[src/rtl/demux_collect_pkg.sv]
// Shared types and sizes for the serial-to-frame collector.
package demux_collect_pkg;

    // Slot index width and slot count; the count is always 2**ADDRESS.
    localparam int unsigned ADDRESS = 3;
    localparam int unsigned M       = 8;

    typedef enum logic {
        FILL,
        FULL
    } collect_state_t;

endpackage

[src/rtl/reg_en_n.sv]
// n-bit register with write enable and asynchronous active-low reset to zero.
module reg_en_n #(
    parameter int unsigned n = 4
) (
    input  logic [n-1:0] d,
    input  logic         en,
    input  logic         clk_i,
    input  logic         rst_ni,
    output logic [n-1:0] q
);

    // Load d when enabled, clear on reset.
    always_ff @(posedge clk_i or negedge rst_ni) begin
        if (!rst_ni) begin
            q <= '0;
        end else if (en) begin
            q <= d;
        end
    end

endmodule

[src/rtl/demux8to1_collect_n.sv]
// Packs a stream of n-bit words into an 8-slot frame and presents it with valid_o.
module demux8to1_collect_n
    import demux_collect_pkg::*;
#(
    parameter int unsigned n = 4
) (
    input  logic               clk_i,
    input  logic               rst_ni,
    input  logic               flush_i,
    input  logic [n-1:0]       data_i,
    input  logic               valid_i,
    output logic               ready_o,
    output logic [n-1:0]       data_o [0:M-1],
    output logic               valid_o,
    input  logic               ready_i,
    output logic [ADDRESS:0]   count_o
);

    localparam int unsigned CW = ADDRESS + 1;

    collect_state_t r_state;
    collect_state_t w_state_d;
    logic [CW-1:0]  r_count;
    logic [CW-1:0]  w_count_d;
    logic           w_accept;
    logic           w_write;
    logic [M-1:0]   w_slot_en;

    // FULL with ready_i hands the frame off, so a word can be taken the same cycle.
    assign ready_o  = (r_state == FILL) | ((r_state == FULL) & ready_i);
    assign w_accept = valid_i & ready_o;
    assign w_write  = w_accept & ~flush_i;
    assign valid_o  = (r_state == FULL);
    assign count_o  = r_count;

    // Slot index wraps naturally: count==8 in FULL addresses slot 0 for the handoff word.
    genvar g;
    generate
        for (g = 0; g < M; g++) begin : g_slot
            assign w_slot_en[g] = w_write & (r_count[ADDRESS-1:0] == ADDRESS'(g));

            reg_en_n #(
                .n(n)
            ) u_slot (
                .d     (data_i),
                .en    (w_slot_en[g]),
                .clk_i (clk_i),
                .rst_ni(rst_ni),
                .q     (data_o[g])
            );
        end
    endgenerate

    // State and fill count registers.
    always_ff @(posedge clk_i or negedge rst_ni) begin
        if (!rst_ni) begin
            r_state <= FILL;
            r_count <= '0;
        end else begin
            r_state <= w_state_d;
            r_count <= w_count_d;
        end
    end

    // Next-state and count logic; flush overrides everything.
    always_comb begin
        w_state_d = r_state;
        w_count_d = r_count;
        if (flush_i) begin
            w_state_d = FILL;
            w_count_d = '0;
        end else begin
            unique case (r_state)
                FILL: begin
                    if (w_accept) begin
                        w_count_d = r_count + CW'(1);
                        if (r_count == CW'(M - 1)) begin
                            w_state_d = FULL;
                        end
                    end
                end
                FULL: begin
                    if (ready_i) begin
                        w_state_d = FILL;
                        w_count_d = valid_i ? CW'(1) : '0;
                    end
                end
                default: begin
                    w_state_d = FILL;
                    w_count_d = '0;
                end
            endcase
        end
    end

endmodule
[config.mk]
export PLATFORM = ihp-sg13g2
export DESIGN_NAME = demux8to1_collect_n
export DESIGN_NICKNAME = d
export VERILOG_FILES = /design/src/rtl/demux_collect_pkg.sv /design/src/rtl/reg_en_n.sv /design/src/rtl/demux8to1_collect_n.sv
export SDC_FILE = /design/constraint.sdc
export NUM_CORES = 1
export LEC_CHECK = 0
export ABC_AREA = 1
export BUFFER_PORTS_ARGS = -buffer_cell sg13g2_buf_2
export CORE_UTILIZATION = 47
export CTS_CLUSTER_DIAMETER = 80
export DETAILED_ROUTE_END_ITERATION = 6
export GPL_ROUTABILITY_DRIVEN = 0
export GPL_TIMING_DRIVEN = 0
export PLACE_DENSITY = 0.78
export SLEW_MARGIN = 20
export SYNTH_ARGS = -nofsm -noshare
export SYNTH_HDL_FRONTEND = slang
export SYNTH_SLANG_ARGS = --single-unit
export TNS_END_PERCENT = 10
[constraint.sdc]
create_clock -name clk_i -period 1.1 [get_ports clk_i]
set_clock_uncertainty 0.2 [all_clocks]
set_input_delay 0 -clock clk_i [delete_from_list [all_inputs] [get_ports clk_i]]
set_output_delay 0 -clock clk_i [all_outputs]
set_load 0.01 [all_outputs]
-- Word-level counts from Yosys, hierarchy flattened
Index checks and enable logic that the tools add are counted.
- flip-flop bits (word level): 37
- bits of input ports: 9
- output and inout port bits: 38
- logic and storage cells: 47
- add/sub/neg operators: 1
- eq/ne operators: 10
- multiplexer cells: 10
- bitwise logic cells: 14
- reductions and logical operators: 2
- operators with widths (cell ; count):
    $eq 3x3->1 const B ; 4
    $mux 4 ; 3
    $and 1x1->1 ; 11
    $pmux 4 s2 ; 1
    $eq 3x2->1 const B ; 2
    $ne 3x3->1 const B ; 2
    $mux 1 ; 5
    $add 4x1->4 const B ; 1
    $eq 4x3->1 const B ; 1
    $eq 3x1->1 const B ; 1
    $logic_not 3->1 ; 1
    $not 1->1 ; 2
    $pmux 1 s2 ; 1
    $reduce_and 2->1 ; 1
    $or 1x1->1 ; 1

-- Depth between registers and ports, before layout
Gate-level depths: netlist of run 1.
- depth in word-level cells: 6
- gate-level depth with buffers: 7
- mapped depth without buffers: 6

-- Hierarchy
Synthesis of run 1 repeated with hierarchy kept, for this count alone.
- cell total of the unflattened synthesis: 193
- area total of the unflattened synthesis: 3246.0 sq um
- by module, submodules not included (module ; times used ; cells each ; area each (sq um) ; sequential area each (sq um)):
    reg_en_n ; 8 ; 17 ; 323.0 ; 196.0
    demux8to1_collect_n ; 1 ; 57 ; 662.3 ; 244.9

-- Least setup slack after synthesis of run 1
OpenSTA, ideal clock, no wires.
- path type: register -> register
- from: reg r_count[0], in the netlist count_o[0]
- to: reg g_slot[1].u_slot.q[0]
- setup time: 0.120 ns
- arrival: 0.773 ns
- required time: 0.780 ns
- setup slack: 0.007 ns
- cell stages (with the launch flop): 6
- buffers on the path: 1
- clock period less this slack: 1.093 ns
- cells stage by stage: dfrbpq_1 nor2b_1 buf_1 nand3_1 nand2_1 nand2_1
- cells in the longest elaborated chain, start to end: 2
- RTL lines (what ; RTL line ; text):
    start: declaration ; demux8to1_collect_n.sv:23 ; logic [CW-1:0] r_count;
    start signal: assignment ; demux8to1_collect_n.sv:61 ; r_count <= w_count_d;
    $eq 3x1->1 ; demux8to1_collect_n.sv:40 ; assign w_slot_en[g] = w_write & (r_count[ADDRESS-1:0] == ADDRESS'(g));
    $and 1x1->1 ; demux8to1_collect_n.sv:40 ;
    end signal: assignment ; reg_en_n.sv:15 ; q <= '0;
    end signal: assignment ; reg_en_n.sv:17 ; q <= d;
    end: declaration ; reg_en_n.sv:9 ; output logic [n-1:0] q
No other way between the ends.
A chain may end at the register's enable or synchronous reset.

-- Worst setup path in the final report of run 1
- from: reg r_state, in the netlist valid_o
- to: reg g_slot[6].u_slot.q[0]
- cells in the longest elaborated chain, start to end: 5
- elaborated cells on any way between the ends: 6
- classes of those cells: bitwise: 6
- RTL lines (what ; RTL line ; text):
    start: declaration ; demux8to1_collect_n.sv:21 ; collect_state_t r_state;
    start signal: assignment ; demux8to1_collect_n.sv:60 ; r_state <= w_state_d;
    $and 1x1->1 / $not 1->1 (equally long branches) ; - ;
    $or 1x1->1 (*) ; demux8to1_collect_n.sv:30 ; assign ready_o = (r_state == FILL) | ((r_state == FULL) & ready_i);
    $and 1x1->1 (*) ; demux8to1_collect_n.sv:31 ; assign w_accept = valid_i & ready_o;
    $and 1x1->1 (*) ; demux8to1_collect_n.sv:32 ; assign w_write = w_accept & ~flush_i;
    $and 1x1->1 (*) ; demux8to1_collect_n.sv:40 ;
    end signal: assignment ; reg_en_n.sv:15 ;
    end signal: assignment ; reg_en_n.sv:17 ;
    end: declaration ; reg_en_n.sv:9 ;
Mark *: on every way between the ends. The rest lies on a longest branch, timed or not.

==> results.cfg, run 1 <==
[synth]
ys_warn_count = 1
synthFlopType = dfrbpq_1
synth_area_leaders = dfrbpq_1, nand2_1, nand4_1
syn-num-nets = 195
synth.yosys.seq_area_share_pct = 59.3
yosysMostFrequentCell = nand2_1
yosysTopAreaCellShare_pct = 59.3
synth-seq-cells = 37
synthTopCellsByCount = nand2_1, dfrbpq_1, nand4_1
syn_area_mm2 = 0.00306
synth_area_leader_cell = dfrbpq_1
synth_cells = 186
synth.distinct_cells = 18
syn_avg_cell_area_um2 = 16.4

[setup_path]
worst_setup_path_end_kind = register
crit_required_ns = 1.00
regToRegSetupSlack_ns = -0.07
reg2reg_depth = 9
crit_fanout = 6
startpoint_type = register
r2r_start = valid_o
critical_path_class = reg2reg
r2r_end = g_slot[6].u_slot.q[0]
arrival_ns = 1.08

[floorplan]
die_area_mm2 = 0.0134
die_w_um = 116
core_mm2 = 0.00606
n_tap_cell = 0
rows = 20
dieHeight_um = 116
io_pins = 47
initial_core_util_pct = 50.5

[cts]
cts.sinks = 37
cts_tree = done
clk_pin_slew_ns = 0.04
cts_made_buffers = 9
htree_levels = 3
clock_path_buffers = 2
clockRootBuffer = buf_4
holdBufCountCts = 8
clk_latency_ns = 0.22

[outcome]
violations = negative hold slack, negative setup slack
outcome = finished, violations left

[timing]
worst_slew_pin_slew_ns = 0.226
slew_headroom_pct = 91.0
setup_viol = 29
setup_tns_ns = -0.819
drv_fanout = 0
whs_ns = -0.144
rsz0062_at_grt = yes
drv_slew = 0
finalHoldViolCount = 5
fmax_ghz = 0.851
fin_crit_sh_pct = 107
period_minus_slack_ns = 1.17
finalWorstSetupSlack_ns = -0.0750

[route]
drcViolationCount = 0
totalWireLength_mm = 6.99
metal3RoutedLength_mm = 2.97
ant_nets = 0
metal2_length_mm = 3.51
drt_pass1_iterations = 4
drtIter0Drc = 137
post_drt_wl_per_cell_um = 24.3
dr_wl_metal4_um = 503
vias = 1676
viasPerCell = 5.84

[global_route]
grt_pass1_vias = 1676
grt_first_pass_wirelength_mm = 11.1
grt_overflow_total = 0
grt.total_usage_pct = 7.53
grt_max_degree = 9
antenna_found_initial = 0

[final_layout]
drive_gt1_share_pct = 32.8
antenna_cells = 0
area_growth_pct = 40.4
finalInstanceArea_mm2 = 0.00429
nets = 295

[power]
total_power_w = 0.00405
combPwrFrac_pct = 22.8
power_leakage_nw = 143
switchingPower_w = 0.000899
p_seq_share_pct = 62.3
switching_share_pct = 22.2
power_density_mw_per_mm2 = 944
ir_worst_vdd_mv = 7.36
pwr-share-clk_pct = 14.9
p_int_w = 0.00315

[placement]
post_dp_cell_area_mm2 = 0.00360
port-buffer-count = 46
dpl.hpwl_mm = 4.87

[job]
cap_viol_max_count = 0

[hold_path]
whs_path_depth = 4
whs_endpoint = count_o[0]
min-delay-start = ready_i
hp-class = in2reg
==> logic make-up (layout without fill, tap and decap cells) <==
group,count (synthesis),count (layout),share of synthesized area [%]
AO/OA/AOI/OAI,9,9,2.73
buffers and inverters,20,121,4.80
flip-flops,37,37,59.3
AND/OR/NAND/NOR,120,120,33.2
==> flip-flops by register name, indices dropped and copies added, names as in the netlist <==
| register | cells |
|---|---|
| count_o | 4 |
| g_slot.u_slot.q | 32 |
| valid_o | 1 |
==> final cells by class <==
class                      instances  area, um^2
sequential                        37        1820
inverter                          11        65.3
buffer                             8         105
multi-input combinational        129        1130
timing repair buffer              90        1030
fill                             288        1770
clock buffer                       9         131
clock inverter                     3        16.3
==> metrics by stage <==
step                      setup slack [ns]  hold slack [ns]  std cells  util [%]
final                              -0.0750           -0.144        287      70.9
after global routing                -0.162           -0.137        287      70.9
after CTS                          -0.0730           -0.166        284      68.9
after detailed placement            -0.398          -0.0538        249      59.4
after global placement              -0.108          -0.0664        232      57.4
after floorplan                    0.00711           -0.147        186         -
==> worst max-delay path by stage <==
stage / from / end / slack, ns / cells past startpoint
CTS: count_o[2] / g_slot[0].u_slot.q[0] / -0.07 / 8
global placement: valid_o / g_slot[6].u_slot.q[0] / -0.11 / 7
detailed placement: valid_o / g_slot[7].u_slot.q[0] / -0.40 / 8
finish: valid_o / g_slot[6].u_slot.q[0] / -0.07 / 9
floorplan: count_o[0] / g_slot[1].u_slot.q[0] / 0.007 / 5
global route: valid_o / g_slot[6].u_slot.q[0] / -0.16 / 9
==> worst max-delay path, cell delays in order, from the launching register on <==
cell	delay (ns)
dfrbpq_2	0.20
inv_4	0.03
nor2_2	0.04
nor2_2	0.09
buf_8	0.11
buf_16	0.07
buf_16	0.06
nand3_1	0.14
nand2_1	0.08
nand2_2	0.05
==> power by group through the flow <==
stage | clock, W | combinational (W) | sequential (W)
after floorplan | 0 | 0.000268 | 0.00261
after global placement | 0 | 0.000757 | 0.00253
after detailed placement | 0 | 0.000806 | 0.00254
after CTS | 0.000623 | 0.000892 | 0.00252
after global routing | 0.000675 | 0.00102 | 0.00256
final | 0.000602 | 0.000924 | 0.00253
==> cells in the final DEF (no fill, tap or decap), types with 5 or more instances in the layout <==
cell type      netlist  routed
nor2_2               2       5
buf_4                0      10
nand4_1             28      28
buf_8                1      10
dlygate4sd3_1        0       8
buf_1                5      22
nand2_1             70      67
dfrbpq_1            37      33
buf_2                3      55
inv_1               11      13
o21ai_1              5       5
nand3_1             10      10
==> per-layer routing <==
metal   global-route usage, %  up-vias  share of wire, %
Metal5                      0        -                 0
Metal4                  0.105        0               7.2
Metal3                   10.9       76                43
Metal2                   20.3      742                50
Metal1                      -      858                 -
==> timing repair <==
item	CTS	global route
endpoints found under the hold margin	42	4
pin swaps	12	12
setup buffers	16	7
gates resized for setup	36	16
endpoints found under the setup margin	36	36
No activity file was read; power rests on OpenSTA's default activity.
==> inputs of run 2 (changes only) <==
--- a/config.mk
+++ b/config.mk
@@ -12,7 +12,7 @@
 export DETAILED_ROUTE_END_ITERATION = 6
 export GPL_ROUTABILITY_DRIVEN = 0
 export GPL_TIMING_DRIVEN = 0
-export PLACE_DENSITY = 0.78
+export PLACE_DENSITY = 0.77
 export SLEW_MARGIN = 20
 export SYNTH_ARGS = -nofsm -noshare
 export SYNTH_HDL_FRONTEND = slang
==> results.cfg, run 2 (same netlist as run 1, synthesis figures left out) <==
[outcome]
outcome = finished, violations left
violations = negative hold slack, negative setup slack

[timing]
fmax_ghz = 0.841
setup_viol = 33
drv_fanout = 0
slew_headroom_pct = 89.9
finalHoldViolCount = 5
fin_crit_sh_pct = 108
worst_slew_pin_slew_ns = 0.254
whs_ns = -0.130
rsz0062_at_grt = yes
finalWorstSetupSlack_ns = -0.0885
period_minus_slack_ns = 1.19
setup_tns_ns = -1.18
drv_slew = 0

[cts]
clk_pin_slew_ns = 0.04
clk_latency_ns = 0.22
clockRootBuffer = buf_4
htree_levels = 3
cts_made_buffers = 9
clock_path_buffers = 2
holdBufCountCts = 8
cts_tree = done
cts.sinks = 37

[route]
totalWireLength_mm = 7.72
vias = 1731
ant_nets = 0
drt_pass1_iterations = 4
post_drt_wl_per_cell_um = 27.0
viasPerCell = 6.05
drtIter0Drc = 111
drcViolationCount = 0

[global_route]
antenna_found_initial = 0
grt_max_degree = 9
grt_first_pass_wirelength_mm = 11.6
grt.total_usage_pct = 7.94
grt_pass1_vias = 1736
grt_overflow_total = 0

[placement]
post_dp_cell_area_mm2 = 0.00360
pre_cts_slack_ns = -0.398
dpl.hpwl_mm = 4.87
port-buffer-count = 46

[final_layout]
final_common_cell = nand2_1
area_growth_pct = 41.1
seqCellArea_mm2 = 0.00182
largest_register_ffs = 32
multi_input_area_mm2 = 0.00114
finalInstanceArea_mm2 = 0.00432
antenna_cells = 0
nets = 294
finish.utilization_pct = 71.2
nFillCells = 290
final_cell_mix = nand2_1, buf_2, dfrbpq_1
drive_gt1_share_pct = 34.6
regMostFlops = g_slot.u_slot.q

[floorplan]
dieHeight_um = 116
io_pins = 47
n_tap_cell = 0
core_mm2 = 0.00606
initial_core_util_pct = 50.5
die_area_mm2 = 0.0134
rows = 20
die_w_um = 116

[power]
total_power_w = 0.00410
power_density_mw_per_mm2 = 949
power_leakage_nw = 140
ir_worst_vdd_mv = 5.46

[setup_path]
crit_required_ns = 1.01
critPathBufInv = 5
crit_start = valid_o
crit_chain = inv_4 > nor2_2 > nor2_2 > buf_1 > buf_1 > buf_1 > nand3_1 > buf_4 > nand2_2 > nand2_2
r2r_start = valid_o
worstSetupEndpoint = g_slot[5].u_slot.q[3]
crit_fanout = 4
crit_family = buffers and inverters
startpoint_type = register
slowest_delay_ns = 0.20
regToRegSetupSlack_ns = -0.09
crit_slowest_cell = dfrbpq_2
cp.depth = 10
worst_setup_path_end_kind = register
reg2reg_depth = 10
arrival_ns = 1.09
critical_path_class = reg2reg
crit_top_cell = buf_1
r2r_end = g_slot[5].u_slot.q[3]

[hold_path]
hp-class = in2reg
min-delay-start = ready_i

[job]
cap_viol_max_count = 0
run 2: power breakdown:
group          total, W  internal, W  switching [W]
registers       0.00253      0.00239       0.000147
clock network  0.000603     0.000307       0.000295
logic          0.000960     0.000476       0.000484
run 2: worst min-delay path by stage:
| stage | end | slack (ns) | cells past startpoint |
|---|---|---|---|
| 4_1_cts | count_o[0] | -0.17 | 4 |
| 6_report | count_o[0] | -0.13 | 4 |
| 3_3_place_gp | valid_o | -0.06 | 2 |
| 5_1_grt | valid_o | -0.14 | 5 |
| 2_1_floorplan | valid_o | -0.15 | 1 |
| 3_5_place_dp | valid_o | -0.06 | 2 |
run 2: what timing repair did:
item                                    CTS  global route
hold endpoints to repair                 40             4
pin swaps                                11            12
endpoints found under the setup margin   36            36
setup buffers                            18             0
gates resized for setup                  43            12
run 2: tightest hold or removal path, cell delays in order:
cell and delay, ns:
buf_2 0.06, a21oi_1 0.10, nand3_1 0.05, nand2_1 0.05
run 2: through the flow:
step / instances / hold slack, ns
2_1_floorplan: 186 / -0.147
3_3_place_gp: 232 / -0.0645
3_5_place_dp: 249 / -0.0608
4_1_cts: 286 / -0.172
5_1_grt: 286 / -0.144
6_report: 286 / -0.130
run 2: metal layers:
layer / vias to the layer above / GRT usage, % / wire length [um] / part of all wire (%)
Metal1: 860 / - / - / -
Metal2: 807 / 22.0 / 4180 / 54
Metal3: 64 / 10.8 / 3130 / 40
Metal4: 0 / 0.560 / 413 / 5.3
Metal5: - / 0 / 0 / 0
run 2: cell type report:
class,count,share of cell area [%]
buffer,9,3.32
clock buffer,9,3.03
clock inverter,3,0.378
inverter,11,1.56
multi-input combinational,129,26.5
sequential,37,42.1
timing repair buffer,88,23.1
==> inputs of run 3 (changes only) <==
--- a/config.mk
+++ b/config.mk
@@ -13,8 +13,8 @@
 export GPL_ROUTABILITY_DRIVEN = 0
 export GPL_TIMING_DRIVEN = 0
 export PLACE_DENSITY = 0.77
+export SKIP_CTS_REPAIR_TIMING = 1
 export SLEW_MARGIN = 20
 export SYNTH_ARGS = -nofsm -noshare
 export SYNTH_HDL_FRONTEND = slang
 export SYNTH_SLANG_ARGS = --single-unit
-export TNS_END_PERCENT = 10
==> constraint.sdc (replaced) <==
create_clock -name clk_i -period 1 [get_ports clk_i]
set_clock_uncertainty 0.2 [all_clocks]
set_input_delay 0 -clock clk_i [delete_from_list [all_inputs] [get_ports clk_i]]
set_output_delay 0 -clock clk_i [all_outputs]
set_load 0.01 [all_outputs]
==> results.cfg, run 3 (same netlist as run 1, synthesis figures left out) <==
[final_layout]
final_common_cell = nand2_1
nets = 303
antenna_cells = 0
finish.utilization_pct = 74.6
nFillCells = 264
largest_register_ffs = 32
drive_gt1_share_pct = 34.1
regMostFlops = g_slot.u_slot.q
area_growth_pct = 47.8
final_cell_mix = nand2_1, buf_2, dfrbpq_1

[timing]
period_minus_slack_ns = 1.23
whs_ns = -0.176
setup_viol = 44
worst_slew_pin_slew_ns = 0.233
slew_headroom_pct = 90.7
fin_crit_sh_pct = 123
rsz0062_at_grt = yes
drv_slew = 0
fmax_ghz = 0.816
drv_fanout = 0
finalWorstSetupSlack_ns = -0.226
finalHoldViolCount = 12
setup_tns_ns = -4.95

[route]
vias = 1777
drtIter0Drc = 161
drcViolationCount = 0
post_drt_wl_per_cell_um = 26.2
metal2_length_mm = 3.99
totalWireLength_mm = 7.83
dr_wl_metal4_um = 554
viasPerCell = 5.94
drt_pass1_iterations = 4
ant_nets = 0
metal3RoutedLength_mm = 3.28

[setup_path]
crit_fanout = 8
startpoint_type = register
crit_chain = inv_4 > nor2_2 > nor2_2 > buf_8 > buf_2 > buf_8 > buf_16 > nand4_1 > nand2_1
worst_setup_path_end_kind = register
r2r_start = valid_o
crit_start = valid_o
r2r_end = g_slot[0].u_slot.q[2]
crit_slowest_cell = dfrbpq_2
crit_required_ns = 0.91
worstSetupEndpoint = g_slot[0].u_slot.q[2]
regToRegSetupSlack_ns = -0.23
arrival_ns = 1.14
critical_path_class = reg2reg
slowest_delay_ns = 0.20
reg2reg_depth = 9

[cts]
clk_pin_slew_ns = 0.04
clk_latency_ns = 0.23
clock_path_buffers = 2
clockRootBuffer = buf_4
cts.sinks = 37
cts_tree = done
htree_levels = 3
cts_made_buffers = 9

[outcome]
violations = negative hold slack, negative setup slack
outcome = finished, violations left

[hold_path]
hp-class = in2reg
min-delay-start = data_i[2]

[floorplan]
initial_core_util_pct = 50.5
rows = 20
io_pins = 47
core_mm2 = 0.00606
die_area_mm2 = 0.0134
dieHeight_um = 116
die_w_um = 116
n_tap_cell = 0

[global_route]
grt_overflow_total = 0
antenna_found_initial = 0
grt_max_degree = 9
grt_first_pass_wirelength_mm = 10.2
grt_pass1_vias = 1630
grt.total_usage_pct = 6.82

[power]
power_density_mw_per_mm2 = 1030
power_leakage_nw = 136
ir_worst_vdd_mv = 7.05

[placement]
port-buffer-count = 46
dpl.hpwl_mm = 4.75

[job]
cap_viol_max_count = 0
run 3: stage by stage:
step	setup WS [ns]	instance area, um^2	total power, W	cells
after global placement	-0.169	3490	0.00363	232
after floorplan	-0.0446	3070	0.00317	186
final	-0.226	4520	0.00465	299
after detailed placement	-0.483	3610	0.00368	249
after global routing	-0.293	4520	0.00487	299
after CTS	-0.490	3790	0.00441	265
run 3: how the worst min path moves through the flow:
stage / endpoint / slack, ns / cells past startpoint
6_report: g_slot[3].u_slot.q[2] / -0.18 / 3
4_1_cts: valid_o / -0.30 / 2
3_3_place_gp: valid_o / -0.07 / 2
2_1_floorplan: valid_o / -0.15 / 1
5_1_grt: g_slot[5].u_slot.q[2] / -0.17 / 3
3_5_place_dp: valid_o / -0.06 / 2
run 3: where the power goes:
part	total, W	internal [W]	switching [W]
logic	0.00112	0.000563	0.000556
clock network	0.000751	0.000383	0.000367
registers	0.00278	0.00262	0.000157
run 3: cell type report:
cell class | count | area [um^2] | area share [%]
Clock inverter | 3 | 16.3 | 0.361
Multi-Input combinational cell | 129 | 1150 | 25.4
Timing Repair Buffer | 98 | 1140 | 25.2
Clock buffer | 13 | 160 | 3.53
Sequential cell | 37 | 1820 | 40.2
Buffer | 8 | 171 | 3.77
Inverter | 11 | 67.1 | 1.48
run 3: critical path, delay by kind of cell (launching register included):
family	cells	cell delay (ns)
buffers and inverters	5	0.38
DFF	1	0.20
and+or+nand+nor	4	0.34
run 3: layer usage:
metal / global-route usage (%) / vias to the layer above / share of wire, %
Metal3: 10.9 / 86 / 42
Metal5: 0 / - / 0.064
Metal2: 17.3 / 812 / 51
Metal1: - / 877 / -
Metal4: 0 / 2 / 7.1
